===== src/rtl/rr_stream_mux_if.sv =====
// rtl/rr_stream_mux_if.sv - stream mux bus: packed per-channel input streams and one registered output stream
interface rr_stream_mux_if #(
   parameter int N        = 1,
   parameter int CHANNELS = 8
);
   localparam int CW = $clog2(CHANNELS);

   logic [CHANNELS*N-1:0] in_data;
   logic [CHANNELS-1:0]   in_valid;
   logic [CHANNELS-1:0]   in_ready;
   logic [N-1:0]          out_data;
   logic                  out_valid;
   logic                  out_ready;
   logic [CW-1:0]         out_channel;

   modport master (
      output in_data, in_valid, out_ready,
      input  in_ready, out_data, out_valid, out_channel
   );

   modport slave (
      input  in_data, in_valid, out_ready,
      output in_ready, out_data, out_valid, out_channel
   );
endinterface


===== src/rtl/rr_stream_mux.sv =====
// rtl/rr_stream_mux.sv - CHANNELS-way round-robin stream mux with optional burst lock and registered output
module rr_stream_mux #(
   parameter int N        = 1,
   parameter int CHANNELS = 8,
   parameter int LOCK_LEN = 1,
   localparam int CW      = $clog2(CHANNELS)
) (
   input logic            clk,
   input logic            rst,
   rr_stream_mux_if.slave bus
);
   localparam int CNTW = $clog2(LOCK_LEN + 1);

   typedef enum logic {IDLE, LOCKED} state_t;

   state_t          state_q, state_d;
   logic [CW-1:0]   owner_q, owner_d;
   logic [CW-1:0]   last_q, last_d;
   logic [CNTW-1:0] count_q, count_d;
   logic [N-1:0]    data_q;
   logic            valid_q;
   logic [CW-1:0]   chan_q;

   logic [CW-1:0]       grant;
   logic                grant_found;
   logic [CW-1:0]       scan_base;
   logic [CW:0]         scan_idx;
   logic                load;
   logic                xfer;
   logic [CHANNELS-1:0] ready_c;

   assign load = !valid_q || bus.out_ready;
   assign xfer = grant_found && load;

   // A lapsed lock scans from its owner, so the released channel goes to the back of the queue.
   always_comb begin
      grant_found = 1'b0;
      grant       = '0;
      scan_base   = '0;
      scan_idx    = '0;
      if (state_q == LOCKED && bus.in_valid[owner_q]) begin
         grant_found = 1'b1;
         grant       = owner_q;
      end else begin
         scan_base = (state_q == LOCKED) ? owner_q : last_q;
         // Walk the scan order backwards so the nearest valid channel is the last one written.
         for (int k = CHANNELS; k >= 1; k--) begin
            scan_idx = {1'b0, scan_base} + (CW+1)'(k);
            if (scan_idx >= (CW+1)'(CHANNELS))
               scan_idx = scan_idx - (CW+1)'(CHANNELS);
            if (bus.in_valid[scan_idx[CW-1:0]]) begin
               grant_found = 1'b1;
               grant       = scan_idx[CW-1:0];
            end
         end
      end
   end

   always_comb begin
      ready_c = '0;
      if (xfer && !rst)
         ready_c[grant] = 1'b1;
   end

   assign bus.in_ready = ready_c;

   always_comb begin
      state_d = state_q;
      owner_d = owner_q;
      last_d  = last_q;
      count_d = count_q;
      unique case (state_q)
         IDLE: begin
            if (xfer) begin
               if (LOCK_LEN == 1) begin
                  last_d = grant;
               end else begin
                  state_d = LOCKED;
                  owner_d = grant;
                  count_d = CNTW'(1);
               end
            end
         end
         LOCKED: begin
            if (load) begin
               if (bus.in_valid[owner_q]) begin
                  if (int'(count_q) + 1 == LOCK_LEN) begin
                     state_d = IDLE;
                     last_d  = owner_q;
                     count_d = '0;
                  end else begin
                     count_d = count_q + CNTW'(1);
                  end
               end else begin
                  // Owner went idle: release, and any same-cycle pick starts a fresh grant.
                  state_d = IDLE;
                  last_d  = owner_q;
                  count_d = '0;
                  if (xfer) begin
                     if (LOCK_LEN == 1) begin
                        last_d = grant;
                     end else begin
                        state_d = LOCKED;
                        owner_d = grant;
                        count_d = CNTW'(1);
                     end
                  end
               end
            end
         end
      endcase
   end

   always_ff @(posedge clk or posedge rst) begin
      if (rst) begin
         state_q <= IDLE;
         owner_q <= '0;
         last_q  <= CW'(CHANNELS - 1);
         count_q <= '0;
      end else begin
         state_q <= state_d;
         owner_q <= owner_d;
         last_q  <= last_d;
         count_q <= count_d;
      end
   end

   always_ff @(posedge clk or posedge rst) begin
      if (rst) begin
         valid_q <= 1'b0;
         data_q  <= '0;
         chan_q  <= '0;
      end else if (load) begin
         valid_q <= xfer;
         if (xfer) begin
            data_q <= bus.in_data[int'(grant) * N +: N];
            chan_q <= grant;
         end
      end
   end

   assign bus.out_data    = data_q;
   assign bus.out_valid   = valid_q;
   assign bus.out_channel = chan_q;
endmodule


===== src/flat_wrapper.sv =====
// flat-port wrapper written by rule: the top's interface ports become plain ports
module rr_stream_mux_flat 
#(
   parameter int N        = 1,
   parameter int CHANNELS = 8,
   parameter int LOCK_LEN = 1,
   localparam int CW      = $clog2(CHANNELS)
)
  (clk, rst, bus_in_data, bus_in_valid, bus_out_ready, bus_in_ready, bus_out_data, bus_out_valid, bus_out_channel);
  rr_stream_mux_if #(.N(N), .CHANNELS(CHANNELS)) bus_i ();
  input logic clk;
  input logic rst;
  input wire logic [$bits(bus_i.in_data)-1:0] bus_in_data;
  input wire logic [$bits(bus_i.in_valid)-1:0] bus_in_valid;
  input wire logic [$bits(bus_i.out_ready)-1:0] bus_out_ready;
  output wire logic [$bits(bus_i.in_ready)-1:0] bus_in_ready;
  output wire logic [$bits(bus_i.out_data)-1:0] bus_out_data;
  output wire logic [$bits(bus_i.out_valid)-1:0] bus_out_valid;
  output wire logic [$bits(bus_i.out_channel)-1:0] bus_out_channel;
  assign bus_i.in_data = bus_in_data;
  assign bus_i.in_valid = bus_in_valid;
  assign bus_i.out_ready = bus_out_ready;
  assign bus_in_ready = bus_i.in_ready;
  assign bus_out_data = bus_i.out_data;
  assign bus_out_valid = bus_i.out_valid;
  assign bus_out_channel = bus_i.out_channel;
  rr_stream_mux #(.N(N), .CHANNELS(CHANNELS), .LOCK_LEN(LOCK_LEN)) u_core (.clk(clk), .rst(rst), .bus(bus_i));
endmodule

===== config.mk =====
export PLATFORM = asap7
export DESIGN_NAME = rr_stream_mux_flat
export DESIGN_NICKNAME = d
export VERILOG_FILES = /design/src/rtl/rr_stream_mux_if.sv /design/src/rtl/rr_stream_mux.sv /design/src/flat_wrapper.sv
export SDC_FILE = /design/constraint.sdc
export NUM_CORES = 1
export LEC_CHECK = 0
export ABC_AREA = 1
export BUFFER_PORTS_ARGS = -buffer_cell BUFx2_ASAP7_75t_R
export CORE_ASPECT_RATIO = 0.6
export CORE_MARGIN = 1
export CORE_UTILIZATION = 58
export CORNER = WC
export CTS_CLUSTER_SIZE = 28
export DETAILED_ROUTE_END_ITERATION = 16
export PLACE_DENSITY_LB_ADDON = 0.12
export SYNTH_ARGS = -nofsm -noshare
export SYNTH_HDL_FRONTEND = slang
export SYNTH_SLANG_ARGS = --single-unit

===== constraint.sdc =====
# times in ps, capacitances in fF
create_clock -name clk -period 740 [get_ports clk]
set_input_delay 74 -clock clk [delete_from_list [all_inputs] [get_ports clk]]
set_output_delay 74 -clock clk [all_outputs]
set_load 1 [all_outputs]

===== asap7_excerpts/config.mk =====
# From asap7/config.mk (excerpt)
# The design's config.mk overrides what is set with ?=.
export DONT_USE_CELLS          = *x1p*_ASAP7* *xp*_ASAP7*
export DONT_USE_CELLS          += SDF* ICG*
export PLACE_DENSITY ?= 0.60
export MIN_ROUTING_LAYER       ?= M2
export MIN_CLK_ROUTING_LAYER   ?= M4
export MAX_ROUTING_LAYER       ?= M7

===== asap7_excerpts/tech.lef =====
# From asap7/lef/asap7_tech_1x_201209.lef (excerpt)
LAYER M2
  TYPE ROUTING ;
  DIRECTION HORIZONTAL ;
  WIDTH 0.018 ;
  PITCH 0.045 0.036 ;
END M2
LAYER M3
  TYPE ROUTING ;
  DIRECTION VERTICAL ;
  PITCH 0.036 ;
  WIDTH 0.018 ;
END M3
LAYER M4
  TYPE ROUTING ;
  DIRECTION HORIZONTAL ;
  PITCH 0.048 ;
  WIDTH 0.024 ;
END M4
LAYER M5
  TYPE ROUTING ;
  DIRECTION VERTICAL ;
  PITCH 0.048 ;
  WIDTH 0.024 ;
END M5
LAYER M6
  TYPE ROUTING ;
  DIRECTION HORIZONTAL ;
  PITCH 0.064 ;
  WIDTH 0.032 ;
END M6
LAYER M7
  TYPE ROUTING ;
  DIRECTION VERTICAL ;
  PITCH 0.064 ;
  WIDTH 0.032 ;
  TYPE ROUTING ;
  DIRECTION VERTICAL ;
END M7
# From asap7/lef/asap7sc7p5t_28_R_1x_220121a.lef (excerpt)
SITE asap7sc7p5t
  CLASS CORE ;
  SIZE 0.054 BY 0.270 ;
END asap7sc7p5t

===== asap7_excerpts/setRC.tcl =====
# From asap7/setRC.tcl (excerpt)
# Resistance in kohm and capacitance in fF, per um of wire. Final timing uses extracted values instead.
set_layer_rc -layer M2 -resistance 4.62311E-02 -capacitance 1.84542E-01
set_layer_rc -layer M3 -resistance 3.63251E-02 -capacitance 1.53955E-01
set_layer_rc -layer M4 -resistance 2.03083E-02 -capacitance 1.89434E-01
set_layer_rc -layer M5 -resistance 1.93005E-02 -capacitance 1.71593E-01
set_layer_rc -layer M6 -resistance 1.18619E-02 -capacitance 1.76146E-01
set_layer_rc -layer M7 -resistance 1.25311E-02 -capacitance 1.47030E-01
set_wire_rc -signal -resistance 3.23151E-02 -capacitance 1.73323E-01
set_wire_rc -clock -resistance 5.13971E-02 -capacitance 1.44549E-01

===== asap7_excerpts/cells.lib =====
/* Parts of the Liberty data used for synthesis and timing (excerpt, values as in the source). It
   holds, for a selection of cell families, the type with the most total area after synthesis (run
   1). Some cells of the worst setup path after layout (run 1) are included. Some of that path's
   arcs have their delay table, in full. Units and nominal conditions, the same in each file, are
   given once. Other cells, attributes and tables are omitted. */
/* asap7/lib/NLDM/asap7sc7p5t_AO_RVT_SS_nldm_211120.lib.gz */
library (asap7sc7p5t_AO_RVT_SS_nldm_211120) {
  delay_model : table_lookup;
  capacitive_load_unit (1,ff);
  leakage_power_unit : "1pW";
  time_unit : "1ps";
  voltage_unit : "1V";
  nom_temperature : 100;
  nom_voltage : 0.63;
  operating_conditions (PVT_0P63V_100C) {
    process : 1;
    temperature : 100;
    voltage : 0.63;
  }
  cell (AOI21x1_ASAP7_75t_R) {
    area : 0.11664;
    leakage_power () {
      value : 1808.77;
    }
    pin (Y) {
      direction : output;
      function : "(!A1 * !B) + (!A2 * !B)";
    }
    pin (A1) {
      direction : input;
      capacitance : 1.02945;
      rise_capacitance : 1.02081;
      fall_capacitance : 1.02945;
    }
    pin (A2) {
      direction : input;
      capacitance : 0.885352;
      rise_capacitance : 0.885352;
      fall_capacitance : 0.883103;
    }
    pin (B) {
      direction : input;
      capacitance : 1.06635;
      rise_capacitance : 1.06635;
      fall_capacitance : 1.06424;
    }
  }
}
/* asap7/lib/NLDM/asap7sc7p5t_INVBUF_RVT_SS_nldm_220122.lib.gz */
library (asap7sc7p5t_INVBUF_RVT_SS_nldm_211120) {
  lu_table_template (delay_template_7x7_x1) {
    variable_1 : input_net_transition;
    variable_2 : total_output_net_capacitance;
  }
  cell (INVx5_ASAP7_75t_R) {
    area : 0.10206;
    pin (Y) {
      direction : output;
      function : "!A";
      timing () {
        related_pin : "A";
        timing_sense : negative_unate;
        timing_type : combinational;
        cell_rise (delay_template_7x7_x1) {
          index_1 ("5, 10, 20, 40, 80, 160, 320");
          index_2 ("2.88, 5.76, 11.52, 23.04, 46.08, 92.16, 184.32");
          values ( \
            "8.48617, 12.2822, 19.7657, 34.6214, 64.2937, 123.597, 242.201", \
            "10.3228, 14.1509, 21.6725, 36.5562, 66.137, 125.466, 244.05", \
            "13.4587, 17.7258, 25.2157, 40.1894, 69.843, 129.059, 247.529", \
            "17.801, 23.7823, 32.7771, 47.6376, 77.2827, 136.325, 254.729", \
            "23.2695, 31.507, 44.2359, 62.6353, 92.5833, 151.571, 269.8", \
            "30.2474, 41.8198, 59.3454, 85.1496, 122.297, 182.295, 300.25", \
            "38.8536, 54.6634, 78.8893, 114.797, 166.314, 241.941, 361.648" \
          );
        }
      }
    }
    pin (A) {
      direction : input;
      capacitance : 2.69779;
      rise_capacitance : 2.69779;
      fall_capacitance : 2.69494;
    }
  }
}
/* asap7/lib/NLDM/asap7sc7p5t_OA_RVT_SS_nldm_211120.lib.gz */
library (asap7sc7p5t_OA_RVT_SS_nldm_211120) {
  cell (OAI21x1_ASAP7_75t_R) {
    area : 0.11664;
    leakage_power () {
      value : 1909.21;
    }
    pin (Y) {
      direction : output;
      function : "(!A1 * !A2) + (!B)";
    }
    pin (A1) {
      direction : input;
      capacitance : 1.02824;
      rise_capacitance : 1.02824;
      fall_capacitance : 1.01848;
    }
    pin (A2) {
      direction : input;
      capacitance : 0.874367;
      rise_capacitance : 0.874367;
      fall_capacitance : 0.872499;
    }
    pin (B) {
      direction : input;
      capacitance : 1.16756;
      rise_capacitance : 1.16664;
      fall_capacitance : 1.16756;
    }
  }
}
/* asap7/lib/NLDM/asap7sc7p5t_SEQ_RVT_SS_nldm_220123.lib */
library (asap7sc7p5t_SEQ_RVT_SS_nldm_220123) {
  cell (DFFASRHQNx1_ASAP7_75t_R) {
    area : 0.37908;
    leakage_power () {
      value : 4004.39;
    }
    pin (QN) {
      direction : output;
      function : "IQN";
    }
    pin (CLK) {
      direction : input;
      capacitance : 0.433982;
      rise_capacitance : 0.433982;
      fall_capacitance : 0.433396;
    }
    pin (D) {
      direction : input;
      capacitance : 0.527811;
      rise_capacitance : 0.527811;
      fall_capacitance : 0.521693;
    }
    pin (RESETN) {
      direction : input;
      capacitance : 0.704025;
      rise_capacitance : 0.704025;
      fall_capacitance : 0.701066;
    }
    pin (SETN) {
      direction : input;
      capacitance : 1.02641;
      rise_capacitance : 1.02641;
      fall_capacitance : 1.0259;
    }
    ff (IQN,IQNN) {
      clear : "!SETN";
      clocked_on : "CLK";
      next_state : "!D";
      preset : "!RESETN";
    }
  }
}
/* asap7/lib/NLDM/asap7sc7p5t_SIMPLE_RVT_SS_nldm_211120.lib.gz */
library (asap7sc7p5t_SIMPLE_RVT_SS_nldm_211120) {
  lu_table_template (delay_template_7x7_x1) {
    variable_1 : input_net_transition;
    variable_2 : total_output_net_capacitance;
  }
  cell (AND4x1_ASAP7_75t_R) {
    area : 0.10206;
    pin (Y) {
      direction : output;
      function : "(A * B * C * D)";
      timing () {
        related_pin : "A";
        timing_sense : positive_unate;
        timing_type : combinational;
        cell_rise (delay_template_7x7_x1) {
          index_1 ("5, 10, 20, 40, 80, 160, 320");
          index_2 ("0.72, 1.44, 2.88, 5.76, 11.52, 23.04, 46.08");
          values ( \
            "39.1827, 45.6972, 56.7521, 76.3019, 113.617, 187.394, 334.621", \
            "40.2212, 46.7125, 57.6849, 77.281, 114.573, 188.429, 335.688", \
            "42.5681, 49.0651, 60.0527, 79.6205, 116.932, 190.724, 337.971", \
            "48.3751, 54.798, 65.6762, 85.3369, 122.654, 196.459, 343.713", \
            "58.105, 64.7437, 75.8849, 95.6346, 132.991, 206.779, 354.038", \
            "72.2912, 79.0489, 90.3428, 110.187, 148.354, 222.129, 369.276", \
            "93.3918, 100.515, 112.185, 132.275, 170.08, 244.746, 392.449" \
          );
        }
      }
    }
    pin (A) {
      direction : input;
      capacitance : 0.553061;
      rise_capacitance : 0.552403;
      fall_capacitance : 0.553061;
    }
    pin (B) {
      direction : input;
      capacitance : 0.510941;
      rise_capacitance : 0.510941;
      fall_capacitance : 0.502132;
    }
    pin (C) {
      direction : input;
      capacitance : 0.507309;
      rise_capacitance : 0.507309;
      fall_capacitance : 0.496968;
    }
    pin (D) {
      direction : input;
      capacitance : 0.526481;
      rise_capacitance : 0.526481;
      fall_capacitance : 0.514802;
    }
  }
  cell (NAND2x1_ASAP7_75t_R) {
    area : 0.08748;
    leakage_power () {
      value : 1019.9;
    }
    pin (Y) {
      direction : output;
      function : "(!A) + (!B)";
    }
    pin (A) {
      direction : input;
      capacitance : 0.924899;
      rise_capacitance : 0.924899;
      fall_capacitance : 0.89242;
    }
    pin (B) {
      direction : input;
      capacitance : 0.924444;
      rise_capacitance : 0.924352;
      fall_capacitance : 0.924444;
    }
  }
  cell (NOR2x2_ASAP7_75t_R) {
    area : 0.1458;
    pin (Y) {
      direction : output;
      function : "(!A * !B)";
      timing () {
        related_pin : "B";
        timing_sense : negative_unate;
        timing_type : combinational;
        cell_rise (delay_template_7x7_x1) {
          index_1 ("5, 10, 20, 40, 80, 160, 320");
          index_2 ("1.44, 2.88, 5.76, 11.52, 23.04, 46.08, 92.16");
          values ( \
            "12.3459, 17.1051, 26.3921, 44.7847, 81.5403, 154.86, 301.297", \
            "13.7736, 18.5848, 27.926, 46.3576, 82.9721, 156.307, 302.844", \
            "16.6781, 21.4803, 30.8185, 49.2726, 85.8668, 159.17, 305.61", \
            "20.7427, 27.0768, 37.1449, 55.6709, 92.3044, 165.312, 311.849", \
            "25.6614, 34.1829, 47.7069, 68.4338, 105.231, 178.364, 324.004", \
            "31.064, 42.6619, 60.8391, 88.4123, 131.155, 204.422, 350.074", \
            "36.9558, 51.8464, 76.2493, 112.993, 170.197, 256.391, 402.976" \
          );
        }
      }
    }
    pin (A) {
      direction : input;
      capacitance : 1.81013;
      rise_capacitance : 1.75854;
      fall_capacitance : 1.81013;
    }
    pin (B) {
      direction : input;
      capacitance : 1.92722;
      rise_capacitance : 1.92722;
      fall_capacitance : 1.9247;
    }
  }
}

==> Cells and area after synthesis (run 1), for the excerpt's cell types <==
{ "synth_cell_usage": {"columns": ["cell_type", "count", "total_area_um2"], "rows": [
  ["OAI21x1", 40, 4.666],
  ["DFFASRHQNx1", 9, 3.412],
  ["AOI21x1", 25, 2.916],
  ["NAND2x1", 31, 2.712],
  ["NOR2x2", 7, 1.021],
  ["AND4x1", 1, 0.102],
  ["INVx5", 1, 0.102],
  ["other types (21)", 116, 10.775],
  ["all cells", 230, 25.705]
]} }

==> Cell delays on the worst setup path of the routed design (run 1) <==
Loads are pin plus wire capacitance. Wire resistance can move a delay away from a plain table lookup.
{ "layout_path_start": {"path_kind": "reg2out", "launch_clk_at_ps": 57.2} }
{ "layout_arcs": {"columns": ["cell_type", "arc", "edges", "input_wire_delay_ps", "in_slew_ps", "fanout", "load_fF", "arc_delay_ps", "out_arrival_ps"], "rows": [
  ["DFFASRHQNx1", "CLK to QN", "rise to fall", 0.0, 27.0, 3, 5.03, 126.8, 184.0],
  ["INVx5", "A to Y", "fall to rise", 0.8, 84.2, 8, 10.86, 42.9, 227.7],
  ["AOI21x1", "B to Y", "rise to fall", 0.9, 55.9, 3, 4.78, 42.0, 270.5],
  ["BUFx3", "A to Y", "fall to fall", 1.5, 55.9, 2, 1.57, 41.5, 313.6],
  ["XOR2x2", "A to Y", "fall to rise", 0.1, 14.4, 2, 2.25, 53.9, 367.6],
  ["AOI21x1", "B to Y", "rise to fall", 0.1, 25.7, 1, 1.97, 21.1, 388.8],
  ["NOR2x2", "B to Y", "fall to rise", 0.1, 33.0, 3, 2.77, 24.6, 413.5],
  ["NAND2x1", "A to Y", "rise to fall", 0.2, 31.4, 2, 1.25, 19.6, 433.3],
  ["INVx1", "A to Y", "fall to rise", 0.0, 19.2, 1, 1.12, 17.6, 450.9],
  ["AND4x1", "A to Y", "rise to rise", 0.1, 21.8, 2, 1.66, 51.2, 502.3],
  ["NAND2x1", "B to Y", "rise to fall", 0.1, 36.2, 2, 1.81, 23.6, 525.9],
  ["OAI21x1", "B to Y", "fall to rise", 0.1, 27.3, 3, 2.92, 23.5, 549.6],
  ["INVx3", "A to Y", "rise to fall", 0.2, 57.9, 2, 1.64, 17.9, 567.7],
  ["AND2x4", "A to Y", "fall to fall", 0.0, 18.6, 2, 2.61, 32.8, 600.6],
  ["NAND2x2", "B to Y", "fall to rise", 0.2, 14.3, 4, 8.22, 37.8, 638.6],
  ["NOR2x2", "B to Y", "rise to fall", 0.6, 90.2, 1, 0.78, 25.9, 665.1],
  ["BUFx3", "A to Y", "fall to fall", 0.1, 25.1, 1, 1.17, 31.2, 696.4]
]} }
{ "layout_path_end": {"arrival_ps": 696.5, "required_ps": 666.0, "setup_slack_ps": -30.5} }

==> results of run 1 <==
-- metrics by stage --
stage               instance area [µm²]  utilization, %  setup TNS [ps]  setup WS, ps  hold WS, ps
floorplan                          26.1               -               0          59.4         84.8
global placement                   30.0            72.3               0          4.71          102
detailed placement                 30.0            72.3               0        0.0767          103
CTS                                33.4            80.7            -165         -25.3         49.6
global route                       34.8            84.0            -366         -51.5         49.7
finish                             34.8            84.0            -196         -30.5         51.4
-- synth_stat cells, drive strengths merged --
| library cell | n |
|---|---|
| AND2 | 6 |
| AND3 | 4 |
| AND4 | 1 |
| AO21 | 13 |
| AO32 | 1 |
| AOI21 | 25 |
| AOI211 | 2 |
| BUF | 4 |
| DFFASRHQN | 9 |
| INV | 37 |
| NAND2 | 37 |
| NAND3 | 10 |
| NOR2 | 31 |
| OA21 | 3 |
| OAI21 | 40 |
| OR3 | 1 |
| TIEHI | 1 |
| XNOR2 | 1 |
| XOR2 | 4 |
-- routing by layer --
| metal | GRT usage (%) | wire [µm] |
|---|---|---|
| M2 | 26.8 | 247 |
| M3 | 18.3 | 275 |
| M4 | 3.02 | 91 |
| M5 | 2.50 | 22 |
| M6 | 0 | 0 |
| M7 | 0 | 0 |
-- critical path, cell delays in order, from the launching register on --
cell and delay, ps:
DFFASRHQNx1 127, INVx5 43, AOI21x1 42, BUFx3 42
XOR2x2 54, AOI21x1 21, NOR2x2 25, NAND2x1 20
INVx1 18, AND4x1 51, NAND2x1 24, OAI21x1 24
INVx3 18, AND2x4 33, NAND2x2 38, NOR2x2 26
BUFx3 31
-- flip-flops by register name (all words and copies together), names as in the netlist --
signal and flops:
u_core.bus.out_channel 3, u_core.last_q 3, u_core.bus.out_data 1, u_core.bus.out_valid 1, u_core.state_q 1
-- how the worst max path moves through the flow --
| stage | from | slack, ps | end | cells past startpoint |
|---|---|---|---|---|
| floorplan | u_core.state_q$_DFF_PP0_ | 59 | bus_in_ready[1] | 16 |
| global placement | u_core.state_q$_DFF_PP0_ | 5 | bus_in_ready[1] | 16 |
| detailed placement | u_core.state_q$_DFF_PP0_ | 0.08 | bus_in_ready[3] | 16 |
| CTS | u_core.state_q$_DFF_PP0_ | -25 | bus_in_ready[3] | 16 |
| global route | u_core.state_q$_DFF_PP0_ | -52 | bus_in_ready[3] | 14 |
| finish | u_core.state_q$_DFF_PP0_ | -31 | bus_in_ready[3] | 16 |
-- layout make-up --
class	count	area, µm²
Clock buffer	4	0.423
Fill cell	185	6.63
Inverter	37	1.92
Multi-Input combinational cell	179	20.4
Sequential cell	9	3.41
Tap cell	36	1.05
Tie cell	9	0.394
Timing Repair Buffer	88	7.28
-- kinds of logic after synthesis --
family                    count (synthesis)  synth area share (%)
AOI/OAI and AO/OA                        84                  36.9
and+or+nand+nor                          90                  36.9
other                                     1                 0.170
buffers and inverters                    41                  9.53
xor gates and xnor gates                  5                  3.18
DFF                                       9                  13.3
-- what timing repair did --
action                                  in CTS  in global routing
gates resized for setup                     26                 12
pin swaps                                   24                 30
endpoints found under the setup margin       8                  8
hold endpoints to repair                     0                  0
setup buffers                               27                 15
==> metrics.csv, run 1 <==
metric,value,unit
worst skew pair latency,58,ps
status,"finished, violations left",
FF-to-FF Start,u_core.state_q$_DFF_PP0_,
Ys Warns,1,
Layout area overhead,35.5,%
Via density,6.55,
"setup slack, reg-to-reg",30,ps
CP endpoint kind,output pin,
Non-Filler Instances,362,
critical path required time,666,ps
Synth Area per Inst,0.112,µm²
port buffer count,31,
Post-Syn Instances,230,
clock skew,3.71,ps
Seq cells post-synth,9,
# rows,18,
Final nets,346,
Setup Viol. Count Final,8,
die area,75.8,µm²
"top cells by area, synth","OAI21x1 18%, DFFASRHQNx1 13%, AOI21x1 11%",
Synth cell types,28,
gpl congestion,0.591,
arrival time worst endpoint,697,ps
number of global-route vias before repair,2150,
Worst Path Max Fanout,8,
crit path launch type,flop,
Core Box Area,41.5,µm²
CTS sink cnt,9,
Clock Tree Buf Depth,2,
Crit Path Class,flop to output pin,
Ports,32,
total gr overflow,0,
CTS tree,built,
max_cap viols,0,
Final Hold Viols,0,
RSZ-0062 raised after global routing,true,
"commonest non-fill, non-tap cell in the layout",BUFx2,
Max Fclk,1.30,GHz
Post-Syn Area,25.7,µm²
largest net degree at the start of global routing,11,
Worst-Margin Slew,158,ps
first drt pass iteration count,4,
Initial Utilization,62.0,%
DRC viols,0,
Hold Crit Class,primary input to asynchronous set/reset pin,
violated checks,negative setup slack,
sequential share of the synthesized area,13.3,%
clk slew on worst S/H paths,28,ps
# H-tree levels,1,
GRT Total Usage,10.4,%
Die Y,7.16,µm
first-pass GRT wire length,994,µm
Max Slew Vio Count,0,
Slew HR,50.5,%
Post-DP HPWL,478,µm
share of cells above drive strength 1,42.3,%
WL/cell,1.76,µm
DR iter-0 viols,24,
number of CTS-inserted buffers,3,
final wirelength,636,µm
min Tclk post-route,771,ps
hold_buf cts,0,
Final period util,104,%
n_diodes,0,
Die W,10.6,µm
Placed Instances,316,
post-route setup slack,-30.5,ps
Antenna Nets Post-Route,0,
R2R depth,16,
"commonest non-fill, non-tap cells in the layout","60 x BUFx2, 40 x OAI21x1, 26 x INVx1, 26 x NAND2x1, 25 x AOI21x1",
vias after detailed routing,2370,
FF-to-FF End,u_core.bus.out_data$_DFFE_PP0P_,
Yosys top cell by area,OAI21x1,
Root Driver,BUFx2,
area share of the largest cell type after synthesis,18.2,%
Power of run 1 is not shown: default switching activity piles up to over one toggle a cycle in this logic, so the estimate is an artifact.
==> run 2: changes to the inputs <==
- clock period: 740 -> 860 ps (I/O delays scaled with it)
==> run 2 against run 1 <==
Against the previous run: the run now ends clean; final area down 11%; critical path depth up 1; die area unchanged; first-iteration DRC count up 13%; setup slack better by 65 ps; final cell count down 11%; sequential share of layout area up 1.3 points; count of clock-buffer cells in the layout unchanged; via count down 9.0%; hold slack better by 11 ps; non-clock buffer count down 41; critical endpoint is now bus_in_ready[1].
==> metrics.csv, run 2 (same netlist as run 1, synthesis figures left out) <==
metric,value,unit,change
status,completed,,
Worst Path Max Fanout,10,,+2
# H-tree levels,1,,unchanged
grt M4 use,2.91,%,-0.11 points
Layout fillers,241,,+30%
# rows,18,,unchanged
Final Hold Viols,0,,unchanged
grt M3 use,14.0,%,-4.4 points
max_cap viols,0,,unchanged
Antenna Nets Post-Route,0,,unchanged
gpl congestion,0.574,,-3.0%
Post-DP HPWL,459,µm,-3.9%
DR iter-0 viols,27,,+13%
RSZ-0062 raised after global routing,false,,
Root Driver,BUFx2,,
"setup slack, reg-to-reg",183,ps,+153 ps
hold_buf cts,0,,unchanged
Max Fclk,1.21,GHz,
largest net degree at the start of global routing,18,,+7
"commonest non-fill, non-tap cells in the layout","43 x BUFx2, 40 x OAI21x1, 31 x NAND2x1, 29 x INVx1, 25 x AOI21x1",,
first-pass GRT wire length,871,µm,-12%
number of global-route vias before repair,1897,,-12%
Core Box Area,41.5,µm²,unchanged
arrival time worst endpoint,740,ps,+43 ps
routed wl M4,71,µm,-22%
share of cells above drive strength 1,30.2,%,-12 points
Hold Crit Class,primary input to asynchronous set/reset pin,,
port buffer count,31,,unchanged
final wirelength,541,µm,-15%
Non-Filler Instances,321,,-11%
Via density,6.72,,+2.6%
M2 Track Usage GR,25.4,%,-1.4 points
GR peak layer,M2,,
GRT Total Usage,9.03,%,-1.3 points
wl on M2,230,µm,-6.9%
Die W,10.6,µm,unchanged
Setup Viol. Count Final,0,,-8
Final Instance Area,30.9,µm²,-11%
Worst-Margin Slew,158,ps,-0.662 ps
Ports,32,,unchanged
Placed Instances,304,,-3.8%
Crit Path Class,flop to output pin,,
multi-input logic area,19.9,µm²,-2.1%
min Tclk post-route,826,ps,
number of CTS-inserted buffers,3,,unchanged
CTS sink cnt,9,,unchanged
"commonest non-fill, non-tap cell in the layout",BUFx2,,
M3 WL,219,µm,-20%
Layout area overhead,20.1,%,
clk slew on worst S/H paths,29,ps,about the same
Final period util,96.0,%,
register area,3.41,µm²,unchanged
Slew HR,50.7,%,+0.21 points
Placed Area,29.0,µm²,-3.2%
Clock Tree Buf Depth,2,,unchanged
total gr overflow,0,,unchanged
CTS tree,built,,
vias after detailed routing,2157,,-9.0%
Max Slew Vio Count,0,,unchanged
CP endpoint kind,output pin,,
Initial Utilization,62.0,%,unchanged
Final nets,305,,-12%
critical path required time,774,ps,+108 ps
first drt pass iteration count,2,,-2
worst skew pair latency,58,ps,about the same
n_diodes,0,,unchanged
Die Y,7.16,µm,unchanged
crit path launch type,flop,,
clock skew,4.10,ps,+0.391 ps
die area,75.8,µm²,unchanged
WL/cell,1.69,µm,-4.1%
DRC viols,0,,unchanged
setup TNS,0,ps,+196 ps
==> run 2: path summary, 6_finish.rpt <==
kind | endpoint | cells past startpoint | start
setup reg to reg | u_core.bus.out_data$_DFFE_PP0P_ | 17 | u_core.last_q[0]$_DFFE_PP1P_
min in group clk | u_core.state_q$_DFF_PP0_ | 3 | bus_out_ready
hold / removal | u_core.bus.out_data$_DFFE_PP0P_ | 2 | rst
hold reg to reg | u_core.bus.out_data$_DFFE_PP0P_ | 2 | u_core.bus.out_data$_DFFE_PP0P_
setup / recovery | bus_in_ready[1] | 17 | u_core.state_q$_DFF_PP0_
max in group asynchronous | u_core.last_q[2]$_DFFE_PP1P_ | 2 | rst
==> run 2: critical path, stage by stage, from the launching register on <==
cell and delay, ps:
DFFASRHQNx1 114, INVx5 34, BUFx4f 48, OAI21x1 31
NAND2x1 22, NAND2x1 31, AOI21x1 30, NOR2x1 35
NAND2x1 28, INVx1 29, AND4x1 57, NAND2x1 24
OAI21x1 33, INVx3 27, AND2x4 37, NAND2x2 39
NOR2x2 25, BUFx2 34
==> run 2: stage by stage <==
stage | util (%) | hold WS, ps | setup WS [ps]
final | 74.4 | 62.2 | 34.3
after global routing | 74.4 | 64.8 | 1.65
after CTS | 71.8 | 62.3 | 0.984
after detailed placement | 69.9 | 103 | 48.4
after global placement | 69.9 | 104 | 58.5
after floorplan | - | 96.8 | 167
==> run 2: layout make-up <==
| class | count | share of cell area [%] |
|---|---|---|
| tap | 36 | 3.40 |
| timing repair buffer | 47 | 12.3 |
| sequential | 9 | 11.1 |
| tie | 9 | 1.28 |
| inverter | 37 | 6.05 |
| clock buffer | 4 | 1.37 |
| multi-input combinational | 179 | 64.6 |
==> run 2: layer usage <==
metal | vias to the layer above | share of wire (%)
M3 | 151 | 40
M6 | 0 | 0
M1 | 850 | -
M7 | - | 0
M4 | 27 | 13
M2 | 1129 | 43
M5 | 0 | 3.7
==> run 2: what timing repair did <==
item,in CTS,in global routing
setup buffers,3,10
resized for setup,0,4
pin swaps,0,1
setup endpoints to repair,4,8
Power of run 2 is left out for the same reason.
==> run 3: changes to the inputs <==
- REMOVE_ABC_BUFFERS: not set -> 1
==> run 3 against run 2 <==
Against the previous run: via count fell by 1.2%; clock skew rose by 0.15 ps; final cell count fell by 0.62%; setup slack got worse by 8.9 ps; final area fell by 1.4%; register-to-register slack got worse by 2 ps; utilization fell by 1.1 points; hold slack improved by 0.61 ps; sequential cell count did not move; routed wire length rose by 2.2%; count of clock-buffer cells in the layout did not move; critical endpoint is now bus_in_ready[3].
==> metrics.csv, run 3 (same netlist as run 1, synthesis figures left out) <==
metric,value,unit,change
Max Slew Vio Count,0,,unchanged
Hold Crit Class,primary input to asynchronous set/reset pin,,
Initial Utilization,62.0,%,unchanged
Post-DP HPWL,478,µm,+4.0%
max_cap viols,0,,unchanged
Crit Path Class,flop to output pin,,
Final Hold Viols,0,,unchanged
share of cells above drive strength 1,29.7,%,-0.49 points
Worst Path Max Fanout,13,,+3
routed wl M4,89,µm,+25%
Final nets,303,,-0.66%
worst skew pair latency,58,ps,about the same
M3 WL,215,µm,-1.8%
number of global-route vias before repair,1926,,+1.5%
wl on M2,227,µm,-1.3%
Placed Instances,305,,+0.33%
first-pass GRT wire length,906,µm,+4.0%
Max Fclk,1.20,GHz,-1.1%
clk slew on worst S/H paths,27,ps,about the same
largest net degree at the start of global routing,18,,unchanged
Layout fillers,233,,-3.3%
first drt pass iteration count,5,,+3
DR iter-0 viols,30,,+11%
Layout area overhead,18.4,%,
number of CTS-inserted buffers,3,,unchanged
port buffer count,31,,unchanged
Slew HR,50.3,%,-0.40 points
Non-Filler Instances,319,,-0.62%
total gr overflow,0,,unchanged
Final period util,97.0,%,+1.0 points
# H-tree levels,1,,unchanged
gpl congestion,0.580,,+1.2%
Antenna Nets Post-Route,0,,unchanged
final wirelength,553,µm,+2.2%
Root Driver,BUFx2,,
Core Box Area,41.5,µm²,unchanged
"commonest non-fill, non-tap cell in the layout",BUFx2,,
status,completed,,
min Tclk post-route,835,ps,+8.86 ps
GRT Total Usage,9.30,%,+0.28 points
n_diodes,0,,unchanged
"commonest non-fill, non-tap cells in the layout","41 x BUFx2, 40 x OAI21x1, 31 x NAND2x1, 29 x INVx1, 25 x AOI21x1",,
arrival time worst endpoint,749,ps,+9 ps
Via density,6.68,,-0.59%
hold_buf cts,0,,unchanged
Worst-Margin Slew,159,ps,+1.28 ps
setup TNS,0,ps,unchanged
WL/cell,1.73,µm,+2.9%
vias after detailed routing,2131,,-1.2%
die area,75.8,µm²,unchanged
CTS tree,built,,
clock skew,4.25,ps,+0.150 ps
# rows,18,,unchanged
CP endpoint kind,output pin,,
Die W,10.6,µm,unchanged
DRC viols,0,,unchanged
Clock Tree Buf Depth,2,,unchanged
Setup Viol. Count Final,0,,unchanged
critical path required time,774,ps,about the same
Ports,32,,unchanged
CTS sink cnt,9,,unchanged
Die Y,7.16,µm,unchanged
crit path launch type,flop,,
## run 3: cell types whose count changed in the layout (fill, tap and decap cells not counted), sizes merged
cell  before  now
BUF       51   49
## run 3: worst max-delay path, stage by stage (launching register included)
cell and delay (ps):
DFFASRHQNx1 116, INVx5 31, BUFx4f 47, BUFx3 34
OAI21x1 21, OAI21x1 31, NAND2x1 36, AOI21x1 31
NOR2x2 28, NAND2x1 23, INVx1 16, AND4x1 51
NAND2x1 23, OAI21x1 35, INVx3 28, AND2x4 37
NAND2x2 39, NOR2x2 25, BUFx2 33
## run 3: routing by layer
layer	GRT usage, %	share of wire, %	vias to the layer above
M1	-	-	846
M5	2.03	3.6	0
M2	25.4	41	1106
M7	0	0	-
M6	0	0	0
M4	3.07	16	25
M3	15.1	39	154
## run 3: path summary, 6_finish.rpt
kind | cells after the start | slack (ps) | end | startpoint
max | 18 | 25 | bus_in_ready[3] | u_core.state_q$_DFF_PP0_
min | 2 | 63 | u_core.bus.out_valid$_DFFE_PP0P_ | rst
max reg2reg | 15 | 181 | u_core.bus.out_data$_DFFE_PP0P_ | u_core.last_q[1]$_DFFE_PP1P_
min reg2reg | 2 | 102 | u_core.bus.out_channel[0]$_DFFE_PP0P_ | u_core.bus.out_channel[0]$_DFFE_PP0P_
max in group asynchronous | 2 | 714 | u_core.last_q[0]$_DFFE_PP1P_ | rst
min in group clk | 3 | 65 | u_core.state_q$_DFF_PP0_ | bus_out_ready
## run 3: metrics by stage
stage / util, % / setup WS [ps] / hold WS [ps] / cell area, µm²
final: 73.4 / 25.4 / 62.8 / 30.4
after global routing: 73.4 / -1.11 / 63.3 / 30.4
after CTS: 71.4 / 5.76 / 61.1 / 29.6
after detailed placement: 70.1 / 63.3 / 103 / 29.1
after global placement: 70.1 / 69.9 / 103 / 29.1
after floorplan: - / 47.2 / 96.8 / 25.5
## run 3: area by class of cell
class                           count  area [µm²]  share of cell area [%]
Sequential cell                     9        3.41                    11.2
Multi-Input combinational cell    179        19.9                    65.5
Clock buffer                        4       0.292                   0.958
Tap cell                           36        1.05                    3.45
Tie cell                            9       0.394                    1.29
Timing Repair Buffer               45        3.48                    11.5
Inverter                           37        1.87                    6.13
## run 3: timing repair
action / CTS / global route
setup endpoints to repair: 4 / 8
setup buffers: 2 / 8
pin swaps: 0 / 1
resized for setup: 0 / 4
Power of run 3 is left out for the same reason.
